`config.mk`:
```
export PLATFORM = ihp-sg13g2
export DESIGN_NAME = clkdiv_ctrl_flat
export DESIGN_NICKNAME = d
export VERILOG_FILES = /design/src/rtl/clkdiv_pkg.sv /design/src/rtl/clkdiv_if.sv /design/src/rtl/clkdiv_core.sv /design/src/rtl/clkdiv_ctrl.sv /design/src/flat_wrapper.sv
export SDC_FILE = /design/constraint.sdc
export NUM_CORES = 1
export LEC_CHECK = 0
export ABC_CLOCK_PERIOD_IN_PS = 2000
export BUFFER_PORTS_ARGS = -buffer_cell sg13g2_buf_2
export CAP_MARGIN = 25
export CORE_MARGIN = 30
export CORE_UTILIZATION = 40
export CTS_BUF_LIST = sg13g2_buf_4
export CTS_CLUSTER_DIAMETER = 120
export CTS_CLUSTER_SIZE = 5
export DETAILED_ROUTE_END_ITERATION = 10
export PLACE_DENSITY = 0.69
export SLEW_MARGIN = 0
export SYNTH_ARGS = -nofsm -noshare
export SYNTH_HDL_FRONTEND = slang
export SYNTH_SLANG_ARGS = --single-unit
```
`constraint.sdc`:
```
create_clock -name clk_in -period 2 [get_ports clk_in]
set_clock_uncertainty 0.15 [all_clocks]
set_input_delay 0.2 -clock clk_in [delete_from_list [all_inputs] [get_ports clk_in]]
set_output_delay 0.2 -clock clk_in [all_outputs]
set_load 0.03 [all_outputs]
```
`src/rtl/clkdiv_pkg.sv`:
```
// rtl/clkdiv_pkg.sv - shared types and constants for the clock divider controller
//
// Contents:
//   clkdiv_state_t  controller FSM state encoding
//   CLKDIV_WIDTH    default width of divide value and counter
package clkdiv_pkg;

    typedef enum logic [1:0] {
        ST_STOPPED,
        ST_RUN,
        ST_PENDING
    } clkdiv_state_t;

    localparam int CLKDIV_WIDTH = 32;

endpackage

```
`src/rtl/clkdiv_if.sv`:
```
// rtl/clkdiv_if.sv - valid/ready configuration port of the clock divider
//
// Signals:
//   cfg_valid  requester has a configuration
//   cfg_ready  divider can accept a configuration
//   cfg_div    requested half-period in clk_in cycles
//   cfg_en     1 = run after applying, 0 = stop after applying
// Modports: master (requester side), slave (divider side)
interface clkdiv_if
    import clkdiv_pkg::*;
#(
    parameter int WIDTH = CLKDIV_WIDTH
);
    logic             cfg_valid;
    logic             cfg_ready;
    logic [WIDTH-1:0] cfg_div;
    logic             cfg_en;

    modport master (
        output cfg_valid,
        output cfg_div,
        output cfg_en,
        input  cfg_ready
    );

    modport slave (
        input  cfg_valid,
        input  cfg_div,
        input  cfg_en,
        output cfg_ready
    );
endinterface

```
`src/rtl/clkdiv_core.sv`:
```
// rtl/clkdiv_core.sv - loadable half-period counter and output toggle flop
//
// Ports:
//   clk_in, rst  system clock, synchronous active-high reset
//   run          count and toggle when high, hold when low
//   load         restart: counter and clk_out cleared
//   div          half-period in force (must be >= 1)
//   clk_out      divided clock
//   rise, fall   combinational strobes: this cycle ends a low / high phase
module clkdiv_core
    import clkdiv_pkg::*;
#(
    parameter int WIDTH = CLKDIV_WIDTH
) (
    input  logic             clk_in,
    input  logic             rst,
    input  logic             run,
    input  logic             load,
    input  logic [WIDTH-1:0] div,
    output logic             clk_out,
    output logic             rise,
    output logic             fall
);
    logic [WIDTH-1:0] cnt;
    logic             boundary;

    // div >= 1 is guaranteed by the controller, so div-1 never wraps.
    assign boundary = run && (cnt == div - WIDTH'(1));
    assign rise     = boundary && !clk_out;
    assign fall     = boundary && clk_out;

    always_ff @(posedge clk_in) begin
        if (rst) begin
            cnt     <= '0;
            clk_out <= 1'b0;
        end else if (load) begin
            cnt     <= '0;
            clk_out <= 1'b0;
        end else if (boundary) begin
            cnt     <= '0;
            clk_out <= ~clk_out;
        end else if (run) begin
            cnt     <= cnt + WIDTH'(1);
        end
    end
endmodule

```
`src/rtl/clkdiv_ctrl.sv`:
```
// rtl/clkdiv_ctrl.sv - runtime-programmable clock divider controller
//
// Ports:
//   clk_in, rst  system clock, synchronous active-high reset
//   cfg          configuration port (clkdiv_if.slave)
//   clk_out      divided clock, period 2*active_div
//   tick         one-cycle pulse in the first high cycle of clk_out
//   busy         controller not stopped
//   active_div   half-period currently in force
module clkdiv_ctrl
    import clkdiv_pkg::*;
#(
    parameter int WIDTH     = CLKDIV_WIDTH,
    parameter int RESET_DIV = 2
) (
    input  logic             clk_in,
    input  logic             rst,
    clkdiv_if.slave          cfg,
    output logic             clk_out,
    output logic             tick,
    output logic             busy,
    output logic [WIDTH-1:0] active_div
);
    localparam logic [WIDTH-1:0] RST_DIV = WIDTH'(RESET_DIV);

    clkdiv_state_t    state, state_next;
    logic [WIDTH-1:0] pend_div;
    logic             pend_en;
    logic [WIDTH-1:0] cap_div;
    logic             xfer;
    logic             run, load;
    logic             take_active, take_pend, apply_pend;
    logic             rise, fall;

    // A zero divide would make the compare value wrap; treat it as 1.
    assign cap_div       = (cfg.cfg_div == '0) ? WIDTH'(1) : cfg.cfg_div;
    assign cfg.cfg_ready = (state != ST_PENDING);
    assign xfer          = cfg.cfg_valid && cfg.cfg_ready;
    assign busy          = (state != ST_STOPPED);

    clkdiv_core #(.WIDTH(WIDTH)) u_core (
        .clk_in  (clk_in),
        .rst     (rst),
        .run     (run),
        .load    (load),
        .div     (active_div),
        .clk_out (clk_out),
        .rise    (rise),
        .fall    (fall)
    );

    always_ff @(posedge clk_in) begin
        if (rst) begin
            state <= ST_STOPPED;
        end else begin
            state <= state_next;
        end
    end

    always_comb begin
        state_next  = state;
        run         = 1'b0;
        load        = 1'b0;
        take_active = 1'b0;
        take_pend   = 1'b0;
        apply_pend  = 1'b0;
        case (state)
            ST_STOPPED: begin
                if (xfer) begin
                    take_active = 1'b1;
                    if (cfg.cfg_en) begin
                        load       = 1'b1;
                        state_next = ST_RUN;
                    end
                end
            end
            ST_RUN: begin
                run = 1'b1;
                // A boundary in this same cycle is handled normally; the new
                // request waits for the next falling boundary in PENDING.
                if (xfer) begin
                    take_pend  = 1'b1;
                    state_next = ST_PENDING;
                end
            end
            ST_PENDING: begin
                run = 1'b1;
                // The core clears its counter and drives clk_out low at this
                // boundary on its own, so restart and stop look the same here.
                if (fall) begin
                    apply_pend = 1'b1;
                    state_next = pend_en ? ST_RUN : ST_STOPPED;
                end
            end
            default: state_next = ST_STOPPED;
        endcase
    end

    always_ff @(posedge clk_in) begin
        if (rst) begin
            active_div <= RST_DIV;
            pend_div   <= '0;
            pend_en    <= 1'b0;
            tick       <= 1'b0;
        end else begin
            tick <= rise;
            if (take_active) begin
                active_div <= cap_div;
            end else if (apply_pend) begin
                active_div <= pend_div;
            end
            if (take_pend) begin
                pend_div <= cap_div;
                pend_en  <= cfg.cfg_en;
            end
        end
    end
endmodule

```
`src/flat_wrapper.sv`:
```
// flat-port wrapper written by rule: the top's interface ports become plain ports
module clkdiv_ctrl_flat import clkdiv_pkg::*;
#(
    parameter int WIDTH     = CLKDIV_WIDTH,
    parameter int RESET_DIV = 2
)
  (clk_in, rst, clk_out, tick, busy, active_div, cfg_cfg_valid, cfg_cfg_div, cfg_cfg_en, cfg_cfg_ready);
  clkdiv_if #(.WIDTH(WIDTH)) cfg_i ();
  input  logic clk_in;
  input  logic rst;
  output logic clk_out;
  output logic tick;
  output logic busy;
  output logic [WIDTH-1:0] active_div;
  input wire logic [$bits(cfg_i.cfg_valid)-1:0] cfg_cfg_valid;
  input wire logic [$bits(cfg_i.cfg_div)-1:0] cfg_cfg_div;
  input wire logic [$bits(cfg_i.cfg_en)-1:0] cfg_cfg_en;
  output wire logic [$bits(cfg_i.cfg_ready)-1:0] cfg_cfg_ready;
  assign cfg_i.cfg_valid = cfg_cfg_valid;
  assign cfg_i.cfg_div = cfg_cfg_div;
  assign cfg_i.cfg_en = cfg_cfg_en;
  assign cfg_cfg_ready = cfg_i.cfg_ready;
  clkdiv_ctrl #(.WIDTH(WIDTH), .RESET_DIV(RESET_DIV)) u_core (.clk_in(clk_in), .rst(rst), .cfg(cfg_i), .clk_out(clk_out), .tick(tick), .busy(busy), .active_div(active_div));
endmodule
```
Word-level counts from Yosys, hierarchy flattened --
Cells that the tools add are included.
Word-level totals: bits in registers 101, bits in latches 0, memory bits (writable) 0, ROM bits 0, input bits 36, output and inout bits 36, word-level logic and storage cells 49, memories kept 0
Operators by class: add/sub/neg operators 2, $mul 0, divide/modulo/power cells 0, magnitude comparators 0, eq/ne operators 8, shifts and indexed selects 0, mux-type cells 18, bitwise logic cells 1, reductions and logical operators 13
Operators by type and width (count):
- $mux 32 | 3
- $add 32x1->32 const B | 1
- $eq 32x32->1 | 1
- $logic_not 32->1 | 1
- $sub 32x1->32 const B | 1
- $mux 1 | 10
- $mux 2 | 4
- $ne 2x2->1 const B | 3
- $pmux 2 s3 | 1
- $logic_and 1x1->1 | 4
- $ne 2x1->1 const B | 2
- $reduce_and 4->1 | 1
- $reduce_bool 2->1 | 2
- $reduce_or 2->1 | 2
- $reduce_or 3->1 | 1
- $eq 2x1->1 const B | 1
- $eq 2x2->1 const B | 1
- $logic_not 2->1 | 1
- $logic_not 1->1 | 1
- $not 1->1 | 1

Logic depth before layout (Yosys ltp) --
Gate-level depths: netlist of run 1.
depth in word-level cells 9, gate-level depth with buffers 12

Hierarchy --
From an unflattened synthesis of run 1, not the netlist that was laid out.
Second synthesis, totals: cell total of the unflattened synthesis 719, area, all modules 11441.5 µm²
Modules (own cells, without submodules):
- clkdiv_ctrl | instances 1, cells each 392, area each 6415.7 µm², sequential area each 3331.2 µm²
- clkdiv_core | instances 1, cells each 327, area each 5025.8 µm², sequential area each 1616.6 µm²

Worst setup path after synthesis of run 1 --
OpenSTA, ideal clock, no wires.
kind flip-flop to flip-flop, start reg u_core.active_div[8], end reg u_core.active_div[0], setup time 0.129 ns, arrival time 1.961 ns, data required time 1.721 ns, slack -0.241 ns, stages on the path, launching flop included 12, cell sequence dfrbpq_1 nor3_2 nand4_1 buf_1 nor4_1 mux2_1 nor4_1 nand4_1 nor4_2 buf_8 mux2_1 nor3_1
On the way: word-level cells in the longest chain between the ends 7
Ends and longest elaborated chain:
- from (decl) | line clkdiv_ctrl.sv:22 | output logic [WIDTH-1:0] active_div
- from (signal assigned) | line clkdiv_ctrl.sv:108 | active_div <= cap_div;
- from (signal assigned) | line clkdiv_ctrl.sv:110 | active_div <= pend_div;
- $sub 32x1->32 | line clkdiv_core.sv:28 | assign boundary = run && (cnt == div - WIDTH'(1));
- $eq 32x32->1 | line clkdiv_core.sv:28
- $logic_and 1x1->1 | line clkdiv_core.sv:28
- $logic_and 1x1->1 | line clkdiv_core.sv:30 | assign fall = boundary && clk_out;
- $mux 1 | line clkdiv_ctrl.sv:90 | if (fall) begin
- $mux 1 | line clkdiv_ctrl.sv:67 | case (state)
- $reduce_bool 2->1 (no line)
No other way between the ends. A chain may end at the register's enable or synchronous reset.

Worst setup path after layout of run 1 --
start reg u_core.active_div[1], end reg u_core.active_div[22]
The elaborated chain is that of the path after synthesis.

==> results of run 1 <==
[metal layers]
layer   vias up  track usage (%)  wire length [um]  share of wire (%)
Metal1     3149                -                 -                  -
Metal4        2           0.1932               876                3.4
Metal3      119            10.43             11050                 43
Metal2     2568            16.00             13560                 53
Metal5        -                0                 2             0.0078
[logic make-up after synthesis]
logic type | share of synthesized area (%)
xor gates and xnor gates | 7.736
buffers and inverters | 7.435
AOI/OAI and AO/OA | 4.930
other | 0.06341
DFF | 43.23
muxes | 1.427
and+or+nand+nor | 35.18
[how the worst max path moves through the flow]
stage	startpoint	end	slack (ps)	cells after the start
2_1_floorplan	u_core.active_div[11]$_SDFFE_PP0P_	u_core.active_div[0]$_SDFFE_PP0P_	2	11
3_3_place_gp	u_core.active_div[2]$_SDFFE_PP0P_	u_core.active_div[16]$_SDFFE_PP0P_	-160	13
3_5_place_dp	u_core.active_div[11]$_SDFFE_PP0P_	u_core.active_div[20]$_SDFFE_PP0P_	-220	14
4_1_cts	u_core.active_div[8]$_SDFFE_PP0P_	u_core.active_div[0]$_SDFFE_PP0P_	-170	14
5_1_grt	u_core.active_div[1]$_SDFFE_PP1P_	u_core.u_core.cnt[22]$_SDFFE_PP0P_	-300	15
6_report	u_core.active_div[1]$_SDFFE_PP1P_	u_core.active_div[22]$_SDFFE_PP0P_	-170	15
[per-stage QoR]
step           std cells  setup TNS (ps)
3_3_place_gp         979           -8280
6_report            1062           -9662
4_1_cts             1060           -8414
2_1_floorplan        824               0
5_1_grt             1062          -18750
3_5_place_dp         980          -10840
[cells in the mapped netlist (all sizes together), types with 17 or more instances]
cell type	count	area [sq um]
nand3b	95	1207
a21oi	36	326.6
inv	42	228.6
nor2	59	431.8
nor3	20	210.5
xnor2	34	493.5
nor4	57	707.6
xor2	27	391.9
dfrbpq	101	4948
nand2	85	620.5
nand3	17	154.2
buf	55	622.3
nand4	17	185.1
[sequential cells by signal, summed over array words and instances, names as in the netlist]
signal and count:
u_core.u_core.clk_out 1, u_core.pend_div 32, u_core.active_div 32, u_core.u_core.cnt 32, u_core.pend_en 1, u_core.state 2, u_core.tick 1
[timing repair]
item | CTS | global route
hold endpoints to repair | 63 | 0
setup buffers | 13 | 2
resized for setup | 60 | 9
pin swaps | 50 | 7
setup endpoints to repair | 68 | 68
hold buffers | 35 | 0
[critical path: stages, from the launching register on]
cell      delay, ps
dfrbpq_2        200
nor4_2          180
nand2_2         100
buf_1            90
buf_1           120
nor2_2           90
xnor2_1         110
nor4_2          150
nand4_1         120
buf_2           110
nor4_2          170
buf_8           140
buf_16           90
buf_8            70
nor4_1           30
nand3b_1        120
[cell type report]
class,instances,area share [%]
clock buffer,17,1.641
timing repair buffer,261,19.13
inverter,42,1.520
clock inverter,15,0.5428
tie,101,4.873
multi-input combinational,525,39.31
sequential,101,32.98
[cell usage in the layout, fill, tap and decap left out, types with 3 or more instances in the layout]
cell type	instances
buf_4	20
buf_2	91
nand2_1	83
and3_1	3
nor4_1	38
nor4_2	19
and2_1	10
nor2_1	27
o21ai_1	8
nor3_1	12
nand4_1	17
dfrbpq_1	94
xnor2_1	34
a21o_1	3
nor2b_1	12
inv_1	57
a221oi_1	8
a21oi_1	36
dlygate4sd3_1	35
buf_1	112
nand3_1	17
nand3b_1	95
tiehi	101
nor2_2	32
xor2_1	27
and4_1	3
nand2b_1	8
or3_1	7
buf_8	13
buf_16	7
dfrbpq_2	7
nor3_2	8
mux2_1	9
[power breakdown]
part	total, mW	switching, mW	internal [mW]
Clock	0.813	0.478	0.334
Sequential	2.82	0.0258	2.80
Combinational	0.649	0.354	0.295
Total	4.28	0.858	3.43
==> reports/results.ini, run 1 <==
[synth]
syn_avg_cell_area_sq_um=15.81
ys_seq_area_share_pct=43.23
syn-cell-area_sq_um=11450
yosysUniqueCellTypes=35
synth-main-ff-cell=dfrbpq_1
synth_cells=724
yosys_warnings=1
ys_ff_latch=101

[power]
power_mw=4.285
vdd_drop_max_mv=4.832
powerDensity_nw_per_um2=284.9
leakagePower_nw=890.6

[cells_and_area]
seq_area_sq_um=4961
design_area_sq_um=15040
multiInputGateArea_sq_um=5913
fin_util_pct=53.68
diodes=0
areaGrowthSynthToFinish_pct=31.42
n_fill_cell=1595
nNetsFinal=1085
drive_gt1_share_pct=19.02

[floorplanning]
core_area_sq_um=28020
taps=0
num_rows=44
boundaryPins=72
initial_core_util_pct=40.84
dieArea_sq_um=52510
dieHeight_um=229.2
die_w_um=229.2

[clock_tree]
cts.root.buffer_cell=buf_4
numCtsBuffers=17
h-tree-depth=4
clock_latency_ps=310
clockBufferDepth=2
cts_tree=done
path_clk_slew_ps=60
clkSinkCount=101

[global_route]
grtUsageTotal_pct=6.505
grt_pass1_wl_mm=39.00
antenna_found_initial=0
grt_max_degree=17
gr-total-overflow=0
first_global_vias=5939

[sta]
rsz0062_at_grt=true
period_share_pct=108.5
drv_fanout=1
period_needed_ps=2171
setup_viol=68
fmax_ghz=0.4606
holdWs_ps=58.14
slew_headroom_pct=86.86
hold_viol=0
tightest_slew_ps=329.5
fin_ws_ps=-170.9
report.final.slew_viol_count=0

[detailed_routing]
drt_wl_total_mm=25.49
avgViaCountPerCell=5.497
drtPass1Iterations=4
wl_per_cell_um=24.00
vias=5838
route.detailed.drc=0
drt_iter0_drc=274
ant_nets=0

[setup_path]
setup.worst_path.start_class=flop
critical_path_arrival_ps=2190
required_ps=2020
worstPathMaxFanout=8
r2r-end=u_core.active_div[22]$_SDFFE_PP0P_
r2r-start=u_core.active_div[1]$_SDFFE_PP1P_
path_class=flop to flop
rrSetupSlack_ps=-170
ff2ff_path_depth=15
endpoint_kind=flop

[min_path]
hold_path.startpoint=cfg_cfg_en
hp-class=input port to flop
min_to=u_core.u_core.clk_out$_SDFFE_PP0P_
holdPathStages=3

[status]
violations=fanout limit, setup timing
status=finished with violations

[place]
portBuffers=71
dpl_cell_area_sq_um=13520
gp_congestion=0.5001
dpl.hpwl_mm=20.05
post-place-ws_ps=-215.3

[job]
cap_violations=0

No activity file was read; power rests on OpenSTA's default activity.
==> run 2, diff against run 1 <==
--- a/config.mk
+++ b/config.mk
@@ -5,7 +5,7 @@
 export SDC_FILE = /design/constraint.sdc
 export NUM_CORES = 1
 export LEC_CHECK = 0
-export ABC_CLOCK_PERIOD_IN_PS = 2000
+export ABC_CLOCK_PERIOD_IN_PS = 2100
 export BUFFER_PORTS_ARGS = -buffer_cell sg13g2_buf_2
 export CAP_MARGIN = 25
 export CORE_MARGIN = 30
@@ -14,7 +14,9 @@
 export CTS_CLUSTER_DIAMETER = 120
 export CTS_CLUSTER_SIZE = 5
 export DETAILED_ROUTE_END_ITERATION = 10
-export PLACE_DENSITY = 0.69
+export GPL_TIMING_DRIVEN = 0
+export HOLD_SLACK_MARGIN = 0.12
+export PLACE_DENSITY = 0.67
 export SLEW_MARGIN = 0
 export SYNTH_ARGS = -nofsm -noshare
 export SYNTH_HDL_FRONTEND = slang
==> constraint.sdc (replaced) <==
create_clock -name clk_in -period 2.1 [get_ports clk_in]
set_clock_uncertainty 0.15 [all_clocks]
set_input_delay 0.21 -clock clk_in [delete_from_list [all_inputs] [get_ports clk_in]]
set_output_delay 0.21 -clock clk_in [all_outputs]
set_load 0.03 [all_outputs]
==> reports/results.ini, run 2 (same netlist as run 1, synthesis figures left out) <==
[status]
status=finished with violations
violations=fanout limit, setup timing

[global_route]
groute.layer.metal3.usage_pct=10.60  ; +0.17 points
grtUsageTotal_pct=6.959  ; +0.45 points
gr-total-overflow=0  ; unchanged
use_metal2_pct=17.60  ; +1.6 points
grt_max_degree=17  ; unchanged
first_global_vias=6072  ; +2.2%
grt_pass1_wl_mm=41.10  ; +5.4%
top_usage_layer=Metal2
use_metal4_pct=0.4283  ; +0.24 points
antenna_found_initial=0  ; unchanged

[detailed_routing]
drtPass1Iterations=4  ; unchanged
drt_iter0_drc=352  ; +28%
ant_nets=0  ; unchanged
wl_per_cell_um=25.83  ; +7.6%
drt_wl_total_mm=26.96  ; +5.8%
vias=6012  ; +3.0%
route.detailed.drc=0  ; unchanged
avgViaCountPerCell=5.759  ; +4.8%

[power]
pwr-share-seq_pct=66.3  ; +0.4 points
power.internal_mw=3.259  ; -4.9%
switchingPower_mw=0.8231  ; -4.0%
combPwrFrac_pct=14.5  ; -0.7 points
power.share.switching_pct=20.16  ; +0.14 points
clockPowerShare_pct=19.2  ; +0.2 points
leakagePower_nw=888.4  ; -0.25%
vdd_drop_max_mv=5.267  ; +9.0%
powerDensity_nw_per_um2=269.6  ; -5.4%

[cells_and_area]
areaGrowthSynthToFinish_pct=32.32
design_area_sq_um=15140  ; +0.69%
diodes=0  ; unchanged
nNetsFinal=1067  ; -1.7%
mostFrequentLayoutCell=tiehi
layout_common_cells=tiehi (101), buf_1 (99), nand3b_1 (95)
n_fill_cell=1590  ; -0.31%
seq_area_sq_um=4970  ; +0.18%
drive_gt1_share_pct=18.77  ; -0.25 points
reg_top3=u_core.active_div x32, u_core.pend_div x32, u_core.u_core.cnt x32
multiInputGateArea_sq_um=5859  ; -0.92%

[sta]
setup_viol=61  ; -10%
drv_fanout=1  ; unchanged
fmax_ghz=0.4432  ; -3.8%
slew_headroom_pct=82.96  ; -3.9 points
fin_ws_ps=-156.3  ; +14.63 ps
period_share_pct=107.4  ; -1.1 points
period_needed_ps=2256  ; +85.37 ps
rsz0062_at_grt=true
report.final.slew_viol_count=0  ; unchanged
tightest_slew_ps=427.3  ; +97.82 ps
hold_viol=0  ; unchanged

[clock_tree]
numCtsBuffers=17  ; unchanged
clkSinkCount=101  ; unchanged
clock_latency_ps=310  ; about the same
path_clk_slew_ps=50  ; about the same
h-tree-depth=4  ; unchanged
cts.root.buffer_cell=buf_4
clockBufferDepth=2  ; unchanged
cts_tree=done

[floorplanning]
die_w_um=229.2  ; unchanged
initial_core_util_pct=40.84  ; unchanged
dieHeight_um=229.2  ; unchanged
boundaryPins=72  ; unchanged
num_rows=44  ; unchanged
taps=0  ; unchanged
dieArea_sq_um=52510  ; unchanged
core_area_sq_um=28020  ; unchanged

[place]
dpl_cell_area_sq_um=13100  ; -3.1%
dpl.hpwl_mm=20.86  ; +4.0%
post-place-ws_ps=-825.7  ; -610.5 ps
portBuffers=70  ; -1.4%
gp_congestion=0.4972  ; -0.58%

[setup_path]
worstPathMaxFanout=8  ; unchanged
required_ps=2140  ; +120 ps
critical_path_arrival_ps=2300  ; +110 ps
setup.worst_path.start_class=flop
path_class=flop to flop
endpoint_kind=flop

[min_path]
hp-class=flop to flop

[job]
cap_violations=0  ; unchanged

run 2: changes by cell type in the layout (fill, tap and decap cells not counted), sizes merged:
cell	previous run	this run
buf	243	225
run 2: worst max-delay path, cell delays in order (launching register included):
cell and delay [ps]:
dfrbpq_2 200, nor3_2 120, nand4_1 140, buf_4 130, nor4_2 190, buf_1 120
mux2_1 160, nor2b_2 120, or3_1 170, nor4_2 80, buf_8 90, buf_8 80
buf_8 70, buf_16 70, nor4_1 150, nand3b_1 120
run 2: stage by stage:
step	TNS, ps	hold WS (ps)	power [mW]	cells	util, %
global placement	-21100	135.9	3.196	894	45.79
detailed placement	-40820	140.4	3.219	931	46.75
global route	-14980	172.9	4.229	1044	54.05
CTS	-6210	155.8	4.091	1033	53.32
floorplan	-15.26	127.8	3.043	824	-
finish	-5932	154.4	4.083	1044	54.05
run 2: timing repair:
action,CTS,global route
setup buffers,44,12
hold buffers,35,0
endpoints found under the hold margin,67,0
gates resized for setup,92,15
pin swaps,49,15
setup endpoints to repair,68,68
run 2: final timing paths:
check                                     startpoint                                  to  slack (ps)  cells past startpoint
setup / recovery  u_core.active_div[11]$_SDFFE_PP0P_  u_core.active_div[15]$_SDFFE_PP0P_        -160                     15
hold / removal      u_core.pend_div[25]$_SDFFE_PP0P_    u_core.pend_div[25]$_SDFFE_PP0P_         150                      2
setup reg to reg  u_core.active_div[11]$_SDFFE_PP0P_  u_core.active_div[15]$_SDFFE_PP0P_        -160                     15
hold reg to reg     u_core.pend_div[25]$_SDFFE_PP0P_    u_core.pend_div[25]$_SDFFE_PP0P_         150                      2
run 2: routing by layer:
| metal | part of all wire (%) | wire, um |
|---|---|---|
| Metal4 | 4.9 | 1314 |
| Metal2 | 53 | 14390 |
| Metal3 | 42 | 11250 |
| Metal5 | 0.0037 | 1 |
run 2: layout make-up:
cell class	instances	area share (%)
multi-input combinational	525	38.68
inverter	42	1.510
sequential	101	32.81
tie	101	4.840
timing repair buffer	188	15.22
clock buffer	17	1.629
clock inverter	15	0.5391
buffer	55	4.768
run 2: power by group through the flow:
stage	Sequential (mW)	Clock (mW)	Combinational, mW
3_5_place_dp	2.75	0	0.469
6_report	2.71	0.783	0.592
2_1_floorplan	2.77	0	0.272
3_3_place_gp	2.75	0	0.448
5_1_grt	2.71	0.874	0.646
4_1_cts	2.71	0.808	0.577
==> run 3, diff against run 2 <==
--- a/config.mk
+++ b/config.mk
@@ -5,6 +5,7 @@
 export SDC_FILE = /design/constraint.sdc
 export NUM_CORES = 1
 export LEC_CHECK = 0
+export ABC_AREA = 1
 export ABC_CLOCK_PERIOD_IN_PS = 2100
 export BUFFER_PORTS_ARGS = -buffer_cell sg13g2_buf_2
 export CAP_MARGIN = 25
==> reports/results.ini, run 3 <==
[clock_tree]
clockBufferDepth=2  ; unchanged
h-tree-depth=4  ; unchanged
cts_tree=done
numCtsBuffers=17  ; unchanged
path_clk_slew_ps=50  ; about the same
clkSinkCount=101  ; unchanged
clock_latency_ps=310  ; about the same
cts.root.buffer_cell=buf_4

[synth]
synth_cells=791  ; +9.3%
ys_seq_area_share_pct=45.66  ; +2.4 points
synth_top_area_cell=dfrbpq_1
syn_avg_cell_area_sq_um=13.70  ; -13%
synth-main-ff-cell=dfrbpq_1
netlist_top_cells_area=dfrbpq_1 (46%), nand2_1 (11%), nand3_1 (5.4%), a21oi_1 (5.3%), inv_1 (5.0%)
yosys_warnings=1  ; unchanged
syn-cell-area_sq_um=10840  ; -5.3%
synthTopCellsByCount=nand2_1 (162), dfrbpq_1 (101), inv_1 (100), nand3_1 (65), a21oi_1 (63)
yosysTopAreaCellShare_pct=45.66  ; +2.4 points
yosysUniqueCellTypes=29  ; -17%
ys_ff_latch=101  ; unchanged
yosysMostFrequentCell=nand2_1

[cells_and_area]
reg_top3=u_core.active_div x32, u_core.pend_div x32, u_core.u_core.cnt x32
drive_gt1_share_pct=21.02  ; +2.3 points
layout_common_cells=nand2_1 (130), inv_1 (113), tiehi (101)
diodes=0  ; unchanged
mostFrequentLayoutCell=nand2_1
areaGrowthSynthToFinish_pct=33.15
nNetsFinal=1136  ; +6.5%

[detailed_routing]
drt_wl_total_mm=23.34  ; -13%
wl_per_cell_um=20.97  ; -19%
avgViaCountPerCell=5.108  ; -11%
route.detailed.drc=0  ; unchanged
drt_iter0_drc=304  ; -14%
ant_nets=0  ; unchanged
vias=5685  ; -5.4%
drtPass1Iterations=4  ; unchanged

[floorplanning]
boundaryPins=72  ; unchanged
dieArea_sq_um=50450  ; -3.9%
core_area_sq_um=26680  ; -4.8%
dieHeight_um=224.6  ; -2.0%
taps=0  ; unchanged
initial_core_util_pct=40.62  ; -0.23 points
num_rows=43  ; -2.3%
die_w_um=224.6  ; -2.0%

[setup_path]
max_stage_delay_ps=200  ; about the same
crit_end=u_core.u_core.cnt[11]$_SDFFE_PP0P_
r2r-end=u_core.u_core.cnt[11]$_SDFFE_PP0P_
ff2ff_path_depth=28  ; +13
setup.worst_path.start_class=flop
critical_path_arrival_ps=3360  ; +1060 ps
r2r-start=u_core.active_div[1]$_SDFFE_PP1P_
worst_path_most_repeated_cell=nor3_2
worstPathMaxFanout=8  ; unchanged
endpoint_kind=flop
critPathSlowestCell=dfrbpq_2
startpoint=u_core.active_div[1]$_SDFFE_PP1P_
path_class=flop to flop
rrSetupSlack_ps=-1220  ; -1070 ps
required_ps=2140  ; about the same

[power]
powerDensity_nw_per_um2=291.1  ; +8.0%
vdd_drop_max_mv=10.72  ; +100%
leakagePower_nw=832.3  ; -6.3%
power_mw=4.200  ; +2.9%

[status]
status=finished with violations
violations=fanout limit, setup timing

[sta]
slew_headroom_pct=90.78  ; +7.8 points
period_needed_ps=3325  ; +1068 ps
fmax_ghz=0.3008  ; -32%
period_share_pct=158.3  ; +51 points
tightest_slew_ps=231.1  ; -196.2 ps
rsz0062_at_grt=true
setup_viol=68  ; +11%
report.final.slew_viol_count=0  ; unchanged
fin_ws_ps=-1225  ; -1068 ps
drv_fanout=1  ; unchanged
hold_viol=0  ; unchanged

[job]
cap_violations=0  ; unchanged

[global_route]
gr-total-overflow=0  ; unchanged
grt_pass1_wl_mm=35.62  ; -13%
antenna_found_initial=0  ; unchanged
grtUsageTotal_pct=6.060  ; -0.90 points
grt_max_degree=17  ; unchanged
first_global_vias=5709  ; -6.0%

[place]
dpl.hpwl_mm=18.18  ; -13%
gp_congestion=0.4995  ; +0.46%
portBuffers=71  ; +1.4%
post-place-ws_ps=-1923  ; -1098 ps

[min_path]
hp-class=flop to flop

-- run 3: worst min-delay path by stage --
stage | slack, ps | endpoint | startpoint | cells after the start
6_report | 150 | u_core.pend_div[20]$_SDFFE_PP0P_ | u_core.pend_div[20]$_SDFFE_PP0P_ | 2
5_1_grt | 160 | u_core.pend_div[16]$_SDFFE_PP0P_ | u_core.pend_div[16]$_SDFFE_PP0P_ | 2
4_1_cts | 150 | u_core.pend_div[16]$_SDFFE_PP0P_ | u_core.pend_div[16]$_SDFFE_PP0P_ | 2
3_5_place_dp | 130 | u_core.pend_div[16]$_SDFFE_PP0P_ | u_core.pend_div[16]$_SDFFE_PP0P_ | 2
3_3_place_gp | 130 | u_core.pend_div[20]$_SDFFE_PP0P_ | u_core.pend_div[20]$_SDFFE_PP0P_ | 2
2_1_floorplan | 110 | u_core.state[0]$_SDFFE_PP0P_ | rst | 1
-- run 3: kinds of logic after synthesis --
kind of cell	share of synthesized area (%)
other	0.06697
xor gates and xnor gates	4.554
and+or+nand+nor	31.44
DFF	45.66
buffers and inverters	8.723
AOI/OAI and AO/OA	9.559
-- run 3: power breakdown --
part	switching, mW	total, mW	internal [mW]
clock network	0.448	0.767	0.318
registers	0.0434	2.74	2.70
logic	0.386	0.690	0.304
-- run 3: timing repair --
| item | CTS | global route |
|---|---|---|
| pin swaps | 17 | 33 |
| hold buffers | 35 | 0 |
| setup buffers | 34 | 18 |
| endpoints found under the hold margin | 60 | 0 |
| resized for setup | 62 | 19 |
| setup endpoints to repair | 68 | 68 |
-- run 3: final cells by class --
type                       count  area, sq um
sequential                   101         4961
clock inverter                15        81.65
tie                          101        733.0
timing repair buffer         190         2047
inverter                     101        558.8
buffer                        38        495.3
multi-input combinational    550         5307
fill                        1557        12250
clock buffer                  17        246.8
-- run 3: through the flow --
| stage | std cells | util (%) | setup TNS (ps) | hold WS, ps | cell area, sq um |
|---|---|---|---|---|---|
| 3_5_place_dp | 994 | 47.76 | -118950 | 132.2 | 12740 |
| 4_1_cts | 1095 | 53.26 | -83550 | 147.8 | 14210 |
| 3_3_place_gp | 962 | 46.89 | -102840 | 129.1 | 12510 |
| 5_1_grt | 1113 | 54.08 | -95480 | 158.0 | 14430 |
| 6_report | 1113 | 54.08 | -80150 | 145.9 | 14430 |
| 2_1_floorplan | 891 | - | -67100 | 112.7 | 11870 |
-- run 3: worst max-delay path: cells and delay by family (launching register included) --
| kind | cells | cell delay, ps |
|---|---|---|
| buf+inv | 9 | 990 |
| flops | 1 | 200 |
| simple gates | 19 | 1860 |
-- run 3: routing by layer --
metal / global-route usage [%] / wire length (um) / vias to the layer above
Metal1: - / - / 3137
Metal2: 15.34 / 13120 / 2451
Metal3: 9.510 / 9870 / 95
Metal4: 0 / 342 / 2
Metal5: 0 / 10 / -
